This run uses the IHP SG13G2 PDK with a modified .lib file. The gates' delay, capacitance and power values were changed, so the results differ from those of the original IHP SG13G2. The other PDK files (.lef, .gds, wire RC) are unchanged.

<file path="src/rtl/irq_source_agent.sv">
// Per-line 4-phase IRQ/EOI requester with queued events and a 2-flop eoi synchronizer.
// Optional REQ-dwell timeout is built only when IRQ_AGENT_TIMEOUT_EN is defined.
module irq_source_agent #(
   parameter int unsigned N_IRQ     = 16,
   parameter int unsigned CNT_W     = 4,
   parameter int unsigned TO_CYCLES = 1024
) (
   input  logic             clk,
   input  logic             rst,
   input  logic [N_IRQ-1:0] trig,
   input  logic [N_IRQ-1:0] eoi,
   output logic [N_IRQ-1:0] irq,
   output logic [N_IRQ-1:0] done,
   output logic [N_IRQ-1:0] ovf,
   output logic [N_IRQ-1:0] timeout,
   input  logic [N_IRQ-1:0] clr
);

   typedef enum logic [1:0] {
      ST_IDLE,
      ST_REQ,
      ST_REL
   } state_e;

   localparam logic [CNT_W-1:0] CNT_MAX = '1;

   if (TO_CYCLES < 2) begin : g_to_cycles_range
      $error("irq_source_agent: TO_CYCLES must be >= 2");
   end

   logic [N_IRQ-1:0] eoi_m_q, eoi_m_d;
   logic [N_IRQ-1:0] eoi_s_q, eoi_s_d;
   logic [N_IRQ-1:0] irq_q, irq_d;
   logic [N_IRQ-1:0] done_q, done_d;
   logic [N_IRQ-1:0] ovf_q, ovf_d;
   logic [N_IRQ-1:0] timeout_q, timeout_d;
   logic [N_IRQ-1:0] launch;
   logic [N_IRQ-1:0] ovf_set;
   logic [N_IRQ-1:0] to_set;
   state_e           state_q [N_IRQ];
   state_e           state_d [N_IRQ];
   logic [CNT_W-1:0] cnt_q   [N_IRQ];
   logic [CNT_W-1:0] cnt_d   [N_IRQ];

`ifdef IRQ_AGENT_TIMEOUT_EN
   localparam int unsigned       DW_W    = $clog2(TO_CYCLES);
   localparam logic [DW_W-1:0]   DW_LAST = DW_W'(TO_CYCLES - 1);
   logic [DW_W-1:0] dwell_q [N_IRQ];
   logic [DW_W-1:0] dwell_d [N_IRQ];
`endif

   always_comb begin
      eoi_m_d = eoi;
      eoi_s_d = eoi_m_q;
      done_d  = '0;
      launch  = '0;
      ovf_set = '0;
      to_set  = '0;
      irq_d   = '0;
      for (int unsigned i = 0; i < N_IRQ; i++) begin
         state_d[i] = state_q[i];
         cnt_d[i]   = cnt_q[i];
`ifdef IRQ_AGENT_TIMEOUT_EN
         dwell_d[i] = '0;
`endif
         case (state_q[i])
            ST_IDLE: begin
               // eoi_s is deliberately ignored here
               if (cnt_q[i] != '0 || trig[i]) begin
                  state_d[i] = ST_REQ;
                  launch[i]  = 1'b1;
               end
            end
            ST_REQ: begin
               if (eoi_s_q[i]) begin
                  state_d[i] = ST_REL;
               end
`ifdef IRQ_AGENT_TIMEOUT_EN
               else if (dwell_q[i] == DW_LAST) begin
                  state_d[i] = ST_REL;
                  to_set[i]  = 1'b1;
               end else begin
                  dwell_d[i] = dwell_q[i] + 1'b1;
               end
`endif
            end
            ST_REL: begin
               if (!eoi_s_q[i]) begin
                  state_d[i] = ST_IDLE;
                  done_d[i]  = 1'b1;
               end
            end
            default: state_d[i] = ST_IDLE;
         endcase

         // A launch consumes the event the same cycle's trig would add
         if (trig[i] && !launch[i]) begin
            if (cnt_q[i] == CNT_MAX) begin
               ovf_set[i] = 1'b1;
            end else begin
               cnt_d[i] = cnt_q[i] + 1'b1;
            end
         end else if (launch[i] && !trig[i]) begin
            cnt_d[i] = cnt_q[i] - 1'b1;
         end

         irq_d[i] = (state_d[i] == ST_REQ);
      end
      ovf_d = (ovf_q & ~clr) | ovf_set;
`ifdef IRQ_AGENT_TIMEOUT_EN
      timeout_d = (timeout_q & ~clr) | to_set;
`else
      timeout_d = '0;
`endif
   end

   always_ff @(posedge clk or posedge rst) begin
      if (rst) begin
         eoi_m_q   <= '0;
         eoi_s_q   <= '0;
         irq_q     <= '0;
         done_q    <= '0;
         ovf_q     <= '0;
         timeout_q <= '0;
         for (int unsigned i = 0; i < N_IRQ; i++) begin
            state_q[i] <= ST_IDLE;
            cnt_q[i]   <= '0;
`ifdef IRQ_AGENT_TIMEOUT_EN
            dwell_q[i] <= '0;
`endif
         end
      end else begin
         eoi_m_q   <= eoi_m_d;
         eoi_s_q   <= eoi_s_d;
         irq_q     <= irq_d;
         done_q    <= done_d;
         ovf_q     <= ovf_d;
         timeout_q <= timeout_d;
         for (int unsigned i = 0; i < N_IRQ; i++) begin
            state_q[i] <= state_d[i];
            cnt_q[i]   <= cnt_d[i];
`ifdef IRQ_AGENT_TIMEOUT_EN
            dwell_q[i] <= dwell_d[i];
`endif
         end
      end
   end

   assign irq     = irq_q;
   assign done    = done_q;
   assign ovf     = ovf_q;
   assign timeout = timeout_q;

endmodule
</file>
<file path="config.mk">
export PLATFORM = ihp-sg13g2
export DESIGN_NAME = irq_source_agent
export DESIGN_NICKNAME = d
export VERILOG_FILES = /design/src/rtl/irq_source_agent.sv
export SDC_FILE = /design/constraint.sdc
export NUM_CORES = 1
export LEC_CHECK = 0
export BUFFER_PORTS_ARGS = -buffer_cell sg13g2_buf_4
export CORE_UTILIZATION = 45
export DETAILED_ROUTE_END_ITERATION = 16
export LIB_FILES = /design/modified/sg13g2_stdcell_typ_1p20V_25C.lib
export PLACE_DENSITY = 0.72
export SLEW_MARGIN = 20
export SYNTH_ARGS = -nofsm -noshare
export SYNTH_HDL_FRONTEND = slang
export SYNTH_SLANG_ARGS = --single-unit
</file>
<file path="constraint.sdc">
create_clock -name clk -period 9.8 [get_ports clk]
set_input_delay 1.96 -clock clk [delete_from_list [all_inputs] [get_ports clk]]
set_output_delay 1.96 -clock clk [all_outputs]
set_load 0.05 [all_outputs]
</file>
<file path="ihp-sg13g2_excerpts/config.mk">
# From ihp-sg13g2/config.mk (excerpt)
# A value set with ?= is a default, which the design's own settings replace.
export DONT_USE_CELLS += \
sg13g2_lgcp_1 \
sg13g2_sighold \
sg13g2_slgcp_1 \
sg13g2_dfrbp_2
export IO_PLACER_V ?= Metal2
export IO_PLACER_H ?= Metal3
export MIN_ROUTING_LAYER    ?= Metal2
export MAX_ROUTING_LAYER    ?= Metal5
</file>
<file path="ihp-sg13g2_excerpts/tech.lef">
# From ihp-sg13g2/lef/sg13g2_tech.lef (excerpt)
LAYER Metal2
  TYPE ROUTING ;
  DIRECTION VERTICAL ;
  PITCH 0.48 ;
  WIDTH 0.20 ;
END Metal2
LAYER Metal3
  TYPE ROUTING ;
  DIRECTION HORIZONTAL ;
  PITCH 0.42 ;
  WIDTH 0.20 ;
END Metal3
LAYER Metal4
  TYPE ROUTING ;
  DIRECTION VERTICAL ;
  PITCH 0.48 ;
  WIDTH 0.20 ;
END Metal4
LAYER Metal5
  TYPE ROUTING ;
  DIRECTION HORIZONTAL ;
  PITCH 0.42 ;
  WIDTH 0.20 ;
END Metal5
# From ihp-sg13g2/lef/sg13g2_stdcell.lef (excerpt)
SITE CoreSite
  CLASS CORE ;
  SIZE 0.48 BY 3.78 ;
END CoreSite
</file>
<file path="ihp-sg13g2_excerpts/setRC.tcl">
# From ihp-sg13g2/setRC.tcl (excerpt)
# Resistance in kohm and capacitance in pF, per um of wire. Final timing uses extracted values instead.
set_layer_rc -layer Metal2 -resistance 2.53519E-03 -capacitance 1.69121E-04
set_layer_rc -layer Metal3 -resistance 1.54329E-03 -capacitance 1.82832E-04
set_layer_rc -layer Metal4 -resistance 6.31424E-04 -capacitance 1.66454E-04
set_layer_rc -layer Metal5 -resistance 6.84051E-04 -capacitance 8.57431E-05
set_wire_rc -signal -resistance 2.07259E-03 -capacitance 1.73072E-04
set_wire_rc -clock -resistance 2.48603E-03 -capacitance 1.44812E-04
</file>
<file path="ihp-sg13g2_excerpts/modified/cells.lib">
/* Modified .lib (not the original IHP SG13G2 values) */
/* An excerpt, not the whole library; the values are the modified ones that the flow read. Cells:
   for some kinds of gate, the type with the most instances after synthesis. Some cells of the worst
   setup path after synthesis are included. Delay tables are given for some arcs of that path, cut
   to the rows and columns near its slews and loads. Of an arc's conditions, only those that set its
   delay on the path are kept. The other tables are samples, cut to their first index points. Other
   cells, attributes and tables are omitted. */
/* /design/modified/sg13g2_stdcell_typ_1p20V_25C.lib (modified) */
library (sg13g2_stdcell_typ_1p20V_25C) {
  delay_model : table_lookup;
  capacitive_load_unit (1,pf);
  leakage_power_unit : "1pW";
  time_unit : "1ns";
  voltage_unit : "1V";
  nom_voltage : 1.2;
  power_lut_template (POWER_7x7ds1) {
    variable_1 : input_transition_time;
    variable_2 : total_output_net_capacitance;
  }
  lu_table_template (TIMING_DELAY_7x7ds1) {
    variable_1 : input_net_transition;
    variable_2 : total_output_net_capacitance;
  }
  power_lut_template (passive_POWER_7x1ds1) {
    variable_1 : input_transition_time;
  }
  cell (sg13g2_a21oi_1) {
    area : 9.072;
    cell_leakage_power : 72.1205;
    pin (Y) {
      direction : "output";
      function : "!((A1*A2)+B1)";
    }
    pin (A1) {
      direction : "input";
      capacitance : 0.0022303;
    }
    pin (A2) {
      direction : "input";
      capacitance : 0.00225662;
    }
    pin (B1) {
      direction : "input";
      capacitance : 0.00212993;
    }
  }
  cell (sg13g2_a221oi_1) {
    area : 14.5152;
    pin (Y) {
      direction : "output";
      function : "!((A1*A2)+(B1*B2)+C1)";
      timing () {
        related_pin : "C1";
        timing_sense : negative_unate;
        timing_type : combinational;
        when : "(!A1 * !A2 * B1 * !B2)";
        cell_rise (TIMING_DELAY_7x7ds1) {
          index_1 ("0.0966, 0.174");
          index_2 ("0.001, 0.0234");
          values ( \
            "0.10708, 0.312216", \
            "0.13115, 0.350696" \
          );
        }
      }
    }
    pin (A1) {
      direction : "input";
      capacitance : 0.00219525;
    }
    pin (A2) {
      direction : "input";
      capacitance : 0.00222183;
    }
    pin (B1) {
      direction : "input";
      capacitance : 0.00216415;
    }
    pin (B2) {
      direction : "input";
      capacitance : 0.00223524;
    }
    pin (C1) {
      direction : "input";
      capacitance : 0.00211337;
    }
  }
  cell (sg13g2_and2_1) {
    area : 9.072;
    cell_leakage_power : 90.8226;
    pin (X) {
      direction : "output";
      function : "(A*B)";
      timing () {
        related_pin : "A";
        timing_sense : positive_unate;
        timing_type : combinational;
        cell_rise (TIMING_DELAY_7x7ds1) {
          index_1 ("0.0186, 0.0966");
          index_2 ("0.001, 0.0234, 0.039");
          values ( \
            "0.0609937, 0.124275, 0.164482", \
            "0.0906082, 0.154785, 0.194922" \
          );
        }
      }
    }
    pin (A) {
      direction : "input";
      capacitance : 0.00241543;
    }
    pin (B) {
      direction : "input";
      capacitance : 0.00240931;
    }
  }
  cell (sg13g2_buf_1) {
    area : 7.2576;
    cell_leakage_power : 76.1187;
    pin (X) {
      direction : "output";
      function : "A";
    }
    pin (A) {
      direction : "input";
      capacitance : 0.00176544;
    }
  }
  cell (sg13g2_buf_4) {
    area : 14.5152;
    pin (X) {
      direction : "output";
      function : "A";
      timing () {
        related_pin : "A";
        timing_sense : positive_unate;
        timing_type : combinational;
        cell_fall (TIMING_DELAY_7x7ds1) {
          index_1 ("0.0186, 0.0966, 0.174");
          index_2 ("0.001, 0.0936");
          values ( \
            "0.0905447, 0.183637", \
            "0.144775, 0.23933", \
            "0.180561, 0.27814" \
          );
        }
      }
    }
    pin (A) {
      direction : "input";
      capacitance : 0.00288768;
    }
  }
  cell (sg13g2_dfrbpq_1) {
    area : 48.9888;
    cell_leakage_power : 219.522;
    pin (Q) {
      direction : "output";
      function : "IQ";
      timing () {
        related_pin : "CLK";
        timing_sense : non_unate;
        timing_type : rising_edge;
        cell_rise (TIMING_DELAY_7x7ds1) {
          index_1 ("0.0186, 0.0966, 0.174");
          index_2 ("0.001, 0.0234, 0.039");
          values ( \
            "0.257915, 0.365567, 0.437039", \
            "0.319907, 0.428508, 0.500171", \
            "0.362261, 0.470662, 0.542307" \
          );
        }
      }
    }
    pin (CLK) {
      direction : "input";
      capacitance : 0.00193878;
      internal_power () {
        rise_power (passive_POWER_7x1ds1) {
          index_1 ("0.0186, 0.0966, 0.174");
          values ( \
            "0.0117096, 0.0113001, 0.0113281" \
          );
        }
      }
    }
    pin (D) {
      direction : "input";
      capacitance : 0.000993734;
    }
    pin (RESET_B) {
      direction : "input";
      capacitance : 0.00356066;
    }
    ff (IQ,IQN) {
      clear : "RESET_B'";
      clocked_on : "CLK";
      next_state : "D";
    }
  }
  cell (sg13g2_inv_1) {
    area : 5.4432;
    cell_leakage_power : 28.3514;
    pin (Y) {
      direction : "output";
      function : "!(A)";
      timing () {
        related_pin : "A";
        timing_sense : negative_unate;
        timing_type : combinational;
        cell_rise (TIMING_DELAY_7x7ds1) {
          index_1 ("0.0186, 0.0966");
          index_2 ("0.001, 0.0234, 0.039");
          values ( \
            "0.0289962, 0.119705, 0.180673", \
            "0.0561651, 0.179604, 0.243002" \
          );
        }
      }
    }
    pin (A) {
      direction : "input";
      capacitance : 0.00252336;
    }
  }
  cell (sg13g2_mux2_1) {
    area : 18.144;
    cell_leakage_power : 96.0722;
    pin (X) {
      direction : "output";
      function : "(!S*A0)+(S*A1)";
      timing () {
        related_pin : "A0";
        timing_sense : positive_unate;
        timing_type : combinational;
        cell_rise (TIMING_DELAY_7x7ds1) {
          index_1 ("0.0186, 0.0966, 0.174");
          index_2 ("0.001, 0.0234, 0.039");
          values ( \
            "0.101869, 0.192928, 0.250164", \
            "0.147661, 0.239148, 0.296509", \
            "0.178822, 0.271461, 0.329006" \
          );
        }
      }
    }
    pin (A0) {
      direction : "input";
      capacitance : 0.00214102;
    }
    pin (A1) {
      direction : "input";
      capacitance : 0.00222115;
    }
    pin (S) {
      direction : "input";
      capacitance : 0.00388874;
    }
  }
  cell (sg13g2_nand2_1) {
    area : 7.2576;
    cell_leakage_power : 36.5605;
    pin (Y) {
      direction : "output";
      function : "!(A*B)";
      timing () {
        related_pin : "A";
        timing_sense : negative_unate;
        timing_type : combinational;
        cell_rise (TIMING_DELAY_7x7ds1) {
          index_1 ("0.0186, 0.0966");
          index_2 ("0.001, 0.0234, 0.039");
          values ( \
            "0.020219, 0.0773057, 0.115785", \
            "0.038898, 0.115267, 0.155119" \
          );
        }
      }
    }
    pin (A) {
      direction : "input";
      capacitance : 0.00256848;
    }
    pin (B) {
      direction : "input";
      capacitance : 0.00265053;
    }
  }
  cell (sg13g2_nor3_1) {
    area : 9.072;
    cell_leakage_power : 46.5912;
    pin (Y) {
      direction : "output";
      function : "!(A+B+C)";
      timing () {
        related_pin : "C";
        timing_sense : negative_unate;
        timing_type : combinational;
        cell_fall (TIMING_DELAY_7x7ds1) {
          index_1 ("0.0966, 0.174, 0.3294");
          index_2 ("0.001, 0.0234");
          values ( \
            "0.0777744, 0.195887", \
            "0.0980889, 0.252211", \
            "0.123325, 0.336036" \
          );
        }
      }
      internal_power () {
        related_pin : "C";
        rise_power (POWER_7x7ds1) {
          index_1 ("0.0186, 0.0966");
          index_2 ("0.001, 0.0234, 0.039");
          values ( \
            "0.00480725, 0.00533605, 0.00532564", \
            "0.00458879, 0.00498887, 0.00501327" \
          );
        }
      }
    }
    pin (A) {
      direction : "input";
      capacitance : 0.00210769;
    }
    pin (B) {
      direction : "input";
      capacitance : 0.00211558;
    }
    pin (C) {
      direction : "input";
      capacitance : 0.00202913;
    }
  }
  cell (sg13g2_nor4_1) {
    area : 10.8864;
    pin (Y) {
      direction : "output";
      function : "!(A+B+C+D)";
      timing () {
        related_pin : "C";
        timing_sense : negative_unate;
        timing_type : combinational;
        cell_rise (TIMING_DELAY_7x7ds1) {
          index_1 ("0.0186, 0.0966");
          index_2 ("0.001, 0.0234");
          values ( \
            "0.160115, 0.597859", \
            "0.199368, 0.640235" \
          );
        }
      }
    }
    pin (A) {
      direction : "input";
      capacitance : 0.00209072;
    }
    pin (B) {
      direction : "input";
      capacitance : 0.0021021;
    }
    pin (C) {
      direction : "input";
      capacitance : 0.00208063;
    }
    pin (D) {
      direction : "input";
      capacitance : 0.00198281;
    }
  }
  cell (sg13g2_o21ai_1) {
    area : 9.072;
    cell_leakage_power : 75.984;
    pin (Y) {
      direction : "output";
      function : "!((A1+A2)*B1)";
      timing () {
        related_pin : "A1";
        timing_sense : negative_unate;
        timing_type : combinational;
        cell_rise (TIMING_DELAY_7x7ds1) {
          index_1 ("0.0186, 0.0966");
          index_2 ("0.001, 0.0234, 0.039");
          values ( \
            "0.0641678, 0.214682, 0.317745", \
            "0.0915344, 0.245791, 0.349125" \
          );
        }
      }
      internal_power () {
        related_pin : "B1";
        rise_power (POWER_7x7ds1) {
          index_1 ("0.0186, 0.0966");
          index_2 ("0.001, 0.0234");
          values ( \
            "0.00186423, 0.00242956", \
            "0.00169541, 0.00216974" \
          );
        }
      }
    }
    pin (A1) {
      direction : "input";
      capacitance : 0.00296696;
    }
    pin (A2) {
      direction : "input";
      capacitance : 0.00293973;
    }
    pin (B1) {
      direction : "input";
      capacitance : 0.00282447;
    }
  }
  cell (sg13g2_or2_1) {
    area : 9.072;
    cell_leakage_power : 56.2985;
    pin (X) {
      direction : "output";
      function : "(A+B)";
      timing () {
        related_pin : "A";
        timing_sense : positive_unate;
        timing_type : combinational;
        cell_rise (TIMING_DELAY_7x7ds1) {
          index_1 ("0.0186, 0.0966, 0.174");
          index_2 ("0.001, 0.0234, 0.039");
          values ( \
            "0.060876, 0.132128, 0.179036", \
            "0.101013, 0.17283, 0.219795", \
            "0.126897, 0.199653, 0.246574" \
          );
        }
      }
    }
    pin (A) {
      direction : "input";
      capacitance : 0.00224656;
    }
    pin (B) {
      direction : "input";
      capacitance : 0.00209038;
    }
  }
  cell (sg13g2_tielo) {
    area : 7.2576;
    cell_leakage_power : 41.0721;
    pin (L_LO) {
      direction : "output";
      function : "0";
    }
  }
  cell (sg13g2_xor2_1) {
    area : 14.5152;
    cell_leakage_power : 129.372;
    pin (X) {
      direction : "output";
      function : "(A^B)";
      timing () {
        related_pin : "A";
        timing_sense : non_unate;
        timing_type : combinational;
        cell_rise (TIMING_DELAY_7x7ds1) {
          index_1 ("0.0186, 0.0966");
          index_2 ("0.001, 0.0234, 0.039");
          values ( \
            "0.0828039, 0.26884, 0.396257", \
            "0.123149, 0.315511, 0.443342" \
          );
        }
      }
    }
    pin (A) {
      direction : "input";
      capacitance : 0.00551546;
    }
    pin (B) {
      direction : "input";
      capacitance : 0.00493019;
    }
  }
}
</file>
Results with the modified .lib:
## Word level (Yosys, flattened, before mapping)

Index checks and enable logic that the tools add are counted.

| word-level totals | value |
|---|---|
| logic and storage cells | 504 |
| flip-flop bits (word level) | 176 |
| bits of input ports | 50 |
| output and inout port bits | 64 |

| operators by class | value |
|---|---|
| $add $sub $neg | 32 |
| muxes and demuxes | 208 |
| equal/unequal tests | 80 |
| bitwise gates (word level) | 3 |
| reductions and logical operators | 144 |

Operator list:

| cell | number |
|---|---|
| $mux W4 | 48 |
| $mux W1 | 96 |
| $mux W2 | 48 |
| $pmux W2 S3 | 16 |
| $add A4 B1 Y4 const B | 16 |
| $eq A2 B1 Y1 const B | 32 |
| $eq A4 B4 Y1 const B | 16 |
| $reduce_bool A4 Y1 | 16 |
| $sub A4 B1 Y4 const B | 16 |
| $eq A2 B2 Y1 const B | 16 |
| $logic_and A1 B1 Y1 | 32 |
| $logic_not A1 Y1 | 32 |
| $logic_not A2 Y1 | 16 |
| $ne A2 B2 Y1 const B | 16 |
| $reduce_and A2 Y1 | 16 |
| $reduce_bool A2 Y1 | 16 |
| $and A16 B16 Y16 | 1 |
| $logic_or A1 B1 Y1 | 16 |
| $not A16 Y16 | 1 |
| $or A16 B16 Y16 | 1 |

## Logic depth before layout (Yosys ltp)

| logic depth | value |
|---|---|
| word-level depth | 8 |
| depth in mapped cells | 7 |
| depth with buffers taken out | 4 |

## Worst setup path after synthesis

No wires, ideal clock.

| timing path | value |
|---|---|
| path type | input-to-reg |
| from | input port trig[12] |
| to | register cnt_q[13] (netlist name) |
| required time | 9565 ps |
| stages | 4 |
| path slack | 6995 ps |
| library setup time | 235 ps |
| path buffers | 1 |
| data arrival time | 2571 ps |
| cell sequence | buf_4 > nor4_1 > nor3_1 > a221oi_1 |

| on the way | value |
|---|---|
| longest elaborated chain between the ends | 7 |
| elaborated cells on any way between the ends | 11 |
| classes of those cells | 1 x eq/ne; 3 x mux; 7 x reduce/logical |

Ends and longest elaborated chain:

| what | line | RTL |
|---|---|---|
| from (decl) | 10 | `input logic [N_IRQ-1:0] trig,` |
| $logic_or A1 B1 Y1 | 69 | `if (cnt_q[i] != '0 \|\| trig[i]) begin` |
| $mux W1 | 69 |  |
| $mux W1 | 66 | `case (state_q[i])` |
| $logic_not A1 Y1 | 97 | `if (trig[i] && !launch[i]) begin` |
| $logic_and A1 B1 Y1 | 97 |  |
| $ne A2 B2 Y1 (no source line) / $reduce_bool A2 Y1 (equally long branches) | -- |  |
| $reduce_and A2 Y1 (no source line) | -- |  |
| to (signal, indexed assignment) | 141 | `cnt_q[i] <= cnt_d[i];` |
| to (decl) | 42 | `logic [CNT_W-1:0] cnt_q [N_IRQ];` |

Parallel ways exist; a longest one is shown, timed or not.
A chain may end at the register's enable or synchronous reset.

## The excerpt's cells in the synthesized netlist

Cells by type:

| cell | number | total area (sq um) |
|---|---|---|
| dfrbpq_1 | 160 | 7838.2 |
| o21ai_1 | 96 | 870.9 |
| inv_1 | 68 | 370.1 |
| nor3_1 | 48 | 435.5 |
| buf_1 | 40 | 290.3 |
| a21oi_1 | 37 | 335.7 |
| and2_1 | 36 | 326.6 |
| buf_4 | 33 | 479.0 |
| nand2_1 | 32 | 232.2 |
| or2_1 | 31 | 281.2 |
| a221oi_1 | 23 | 333.8 |
| xor2_1 | 16 | 232.2 |
| nor4_1 | 4 | 43.5 |
| mux2_1 | 1 | 18.1 |
| tielo | 1 | 7.3 |
| types not in the excerpt (17) | 301 | 3506.1 |
| all cells | 927 | 15600.9 |

## Worst setup path after synthesis, arc by arc

No wires, ideal clock.

| start of the path | value |
|---|---|
| path type | input-to-reg |
| input arrival | 1.9600 ns |

Arcs:

| cell | timing arc | edges | input slew (ns) | load (pF) | cell delay (ns) | arrival at the output (ns) |
|---|---|---|---|---|---|---|
| buf_4 | A to X | fall to fall | 0.0000 | 0.0149 | 0.0916 | 2.0516 |
| nor4_1 | C to Y | fall to rise | 0.0376 | 0.0069 | 0.2847 | 2.3363 |
| nor3_1 | C to Y | rise to fall | 0.2917 | 0.0021 | 0.1266 | 2.4628 |
| a221oi_1 | C1 to Y | fall to rise | 0.0996 | 0.0010 | 0.1079 | 2.5707 |

| at the end point | value |
|---|---|
| data arrival time | 2.5707 ns |
| required time | 9.5653 ns |
| path slack | 6.9946 ns |

Results with the modified .lib:
==> results by group <==
STA
  – Final setup TNS: 0 ns
  – Final hold slack: between 0.3 and 0.4 ns
  – Crit share post-route: 37.4%
  – Final setup fails: 0
  – Unrepaired setup endpoints after global routing: false
  – Count of pins over their slew limit: 0
  – Max frequency: 273 MHz
  – Fin. Hold Viols: 0
  – Max-fanout violation count: 1
  – Worst slew pin tran: 0.402 ns
  – Rel. slew slack: 83.9%
  – Tmin final: 3.66 ns
  – Worst Skew: 0.00871 ns

Worst setup path
  – Critical Path Most Common Cell: buf_1
  – Worst EP arrival: 3.89 ns
  – WP data required: 10.03 ns
  – Critical path, cell by cell: buf_4, inv_1, buf_1, buf_1, buf_1, buf_1, buf_1, buf_1
  – Crit path max fanout: 8
  – Critical path's slowest cell: buf_1
  – Max incr delay on CP: 0.32 ns
  – FF-to-FF setup slack: just over 8 ns
  – CP Class: input pin to async pin
  – Element type at the critical path start: input pin
  – Worst setup EP type: async pin

Power
  – Power Dens Cells: 160 mW/mm2
  – Leak pwr: 775 nW
  – Power Total: 2.78 mW
  – VDD IR max: between 1 and 1.5 mV

Clock tree
  – Post-CTS sizing: 0
  – Hold buffer count at cts: 0
  – CTS tree: done
  – Root buffer cell: buf_8
  – TritonCTS Buffers: 49
  – Skew-Pair Late Insertion Delay: 0.52 ns
  – Clock transition at path regs: 0.03 ns
  – Setup Buffers After CTS: 0
  – CTS sink cnt: 160
  – Max clock buf depth: 3
  – H-tree depth: 5

Global route
  – Gr ovfl total: 0
  – First-pass GRT wire length: 39.8 mm
  – Largest net degree at the start of global routing: 17
  – Total track usage: 6.68%
  – Initial antenna violation count: 0
  – Vias in the first global route: 6509

Floorplan
  – Die H: 221 um
  – Initial Utilization: between 40% and 50%
  – Tap Count: 0
  – Die Width: 221 um
  – Ports: 114
  – Core area: 0.0337 mm2
  – Die area: 0.0489 mm2
  – Row Count: 48

Drt
  – Detailed-route wire length: 24.2 mm
  – Initial DRC count: 295
  – Top Metal Used: Metal5
  – Drt drc: 0
  – WL Metal3: 10.4 mm
  – Metal2 wire length: approximately 13 mm
  – TritonRoute pass-1 iters: 4
  – ANT nets after route: 0
  – Vias after detailed routing: 6359
  – WL/cell: 24.0 um
  – Metal4 Wirelength: about 550 um
  – DR vias/cell: 6.30

Finish
  – # nets final: 1061
  – Share of layout cells above drive strength 1: around 17%
  – Final instance area: 0.0174 mm2
  – Antenna cells: 0
  – Area grow syn2layout: 11.4%
  – Most common cell after layout, fill and taps aside: dfrbpq_1
  – Commonest non-fill, non-tap cells in the layout: dfrbpq_1, buf_4, o21ai_1, inv_1, nor3_1

Status
  – Violations in the final reports: max-fanout violations
  – Status: finished, violations left

Synthesis
  – Main combinational cell family by area after synthesis: simple AND/OR/NAND/NOR gates
  – Seq/Total Area, Yosys: 50.2%
  – Syn. warnings: 1
  – Area share of and/or/nand/nor cells after synthesis: slightly above 20%
  – Compound-Gate Fraction of Synth Area: 15.0%
  – Synth Register Bits: 160
  – Unique cell type count in the Yosys netlist: 32
  – Post-Syn Area: 0.0156 mm2
  – Count of mapped cells out of synthesis: ~900
  – Syn_area_per_cell: 16.8 um2
  – Xor/xnor share of the synthesized area: between 1.5 and 2%
  – Multiplexer share of the synthesized area: less than 1%

Place
  – RePlAce Congestion: 0.507
  – Area after DPL: ~0.016 mm2
  – Number of port buffers: 97
  – Hpwl dp: 18.0 mm

Hold path
  – Worst min path class: register to register

Flow run
  – Max-cap violations: 0
==> sequential cells by signal (all words and copies together), names as in the netlist <==
| name | cells |
|---|---|
| cnt_q | 64 |
| done | 16 |
| eoi_m_q | 16 |
| eoi_s_q | 16 |
| irq | 16 |
| ovf | 16 |
| state_q | 16 |
==> metrics by stage <==
stage	worst slack (ns)	cells	util, %
3_3_place_gp	5.59	960	47.1
4_1_cts	6.03	1009	51.6
6_report	6.14	1009	51.6
3_5_place_dp	5.50	960	47.1
5_1_grt	5.90	1009	51.6
2_1_floorplan	4.51	942	-
==> critical path: cells and delay by family <==
kind                   cells  cell delay [ns]
buffers and inverters      8             1.93
==> cell families (layout without fill, tap and decap cells) <==
family,after synthesis,count (layout)
buffers and inverters,190,257
other,1,16
AOI/OAI and AO/OA,223,223
DFF,160,160
and+or+nand+nor,334,334
xor gates and xnor gates,18,18
muxes,1,1
==> metal layers <==
metal   vias up  global-route usage (%)
Metal5        -                       0
Metal4        2                       0
Metal3      135                    10.3
Metal2     2827                    17.1
Metal1     3395                       -
==> path summary, 6_finish.rpt <==
check / start / end / cells after the start
max: rst / cnt_q[32] / 8
min: eoi_m_q[4] / eoi_s_q[4] / 0
max reg2reg: cnt_q[33] / cnt_q[34] / 4
min reg2reg: eoi_m_q[4] / eoi_s_q[4] / 0
max in group clk: irq[2] / irq[2] / 1
min in group asynchronous: rst / eoi_m_q[14] / 2
==> layout make-up <==
type | count | area (um2)
clock buffers | 49 | 1500
fillers | 1875 | 16300
inverters | 68 | 370
multi-input cells | 576 | 5840
flip-flops and latches | 160 | 7840
tie cells | 16 | 116
repair buffers | 140 | 1720
==> Yosys cell counts <==
| cell | number | area [um2] |
|---|---|---|
| dfrbpq_1 | 160 | 7840 |
| o21ai_1 | 96 | 871 |
| inv_1 | 68 | 370 |
| nor3_1 | 48 | 435 |
| nor2_1 | 45 | 327 |
| buf_1 | 40 | 290 |
| a21oi_1 | 37 | 336 |
| a21o_1 | 36 | 457 |
| and2_1 | 36 | 327 |
| buf_4 | 33 | 479 |
| nand2_1 | 32 | 232 |
| a22oi_1 | 31 | 336 |
| or2_1 | 31 | 281 |
| nand2b_1 | 29 | 263 |
| buf_2 | 26 | 236 |
| a221oi_1 | 23 | 334 |
| buf_8 | 23 | 543 |
| nand3_1 | 22 | 200 |
| nor2b_1 | 20 | 181 |
| or3_1 | 16 | 203 |
| xor2_1 | 16 | 232 |
| nor3_2 | 14 | 229 |
| nand4_1 | 13 | 142 |
| nor2_2 | 7 | 76.2 |
| or4_1 | 7 | 102 |
| nor4_2 | 6 | 131 |
| nor4_1 | 4 | 43.5 |
| and3_1 | 3 | 38.1 |
| xnor2_1 | 2 | 29.0 |
| and4_1 | 1 | 14.5 |
| mux2_1 | 1 | 18.1 |
| tielo | 1 | 7.26 |
==> power breakdown <==
group | total, mW | switching [mW] | internal [mW]
clock network | 0.680 | 0.171 | 0.508
registers | 1.33 | 0.133 | 1.20
logic | 0.764 | 0.356 | 0.408
Note: power is estimated with default switching activity, not from simulation.
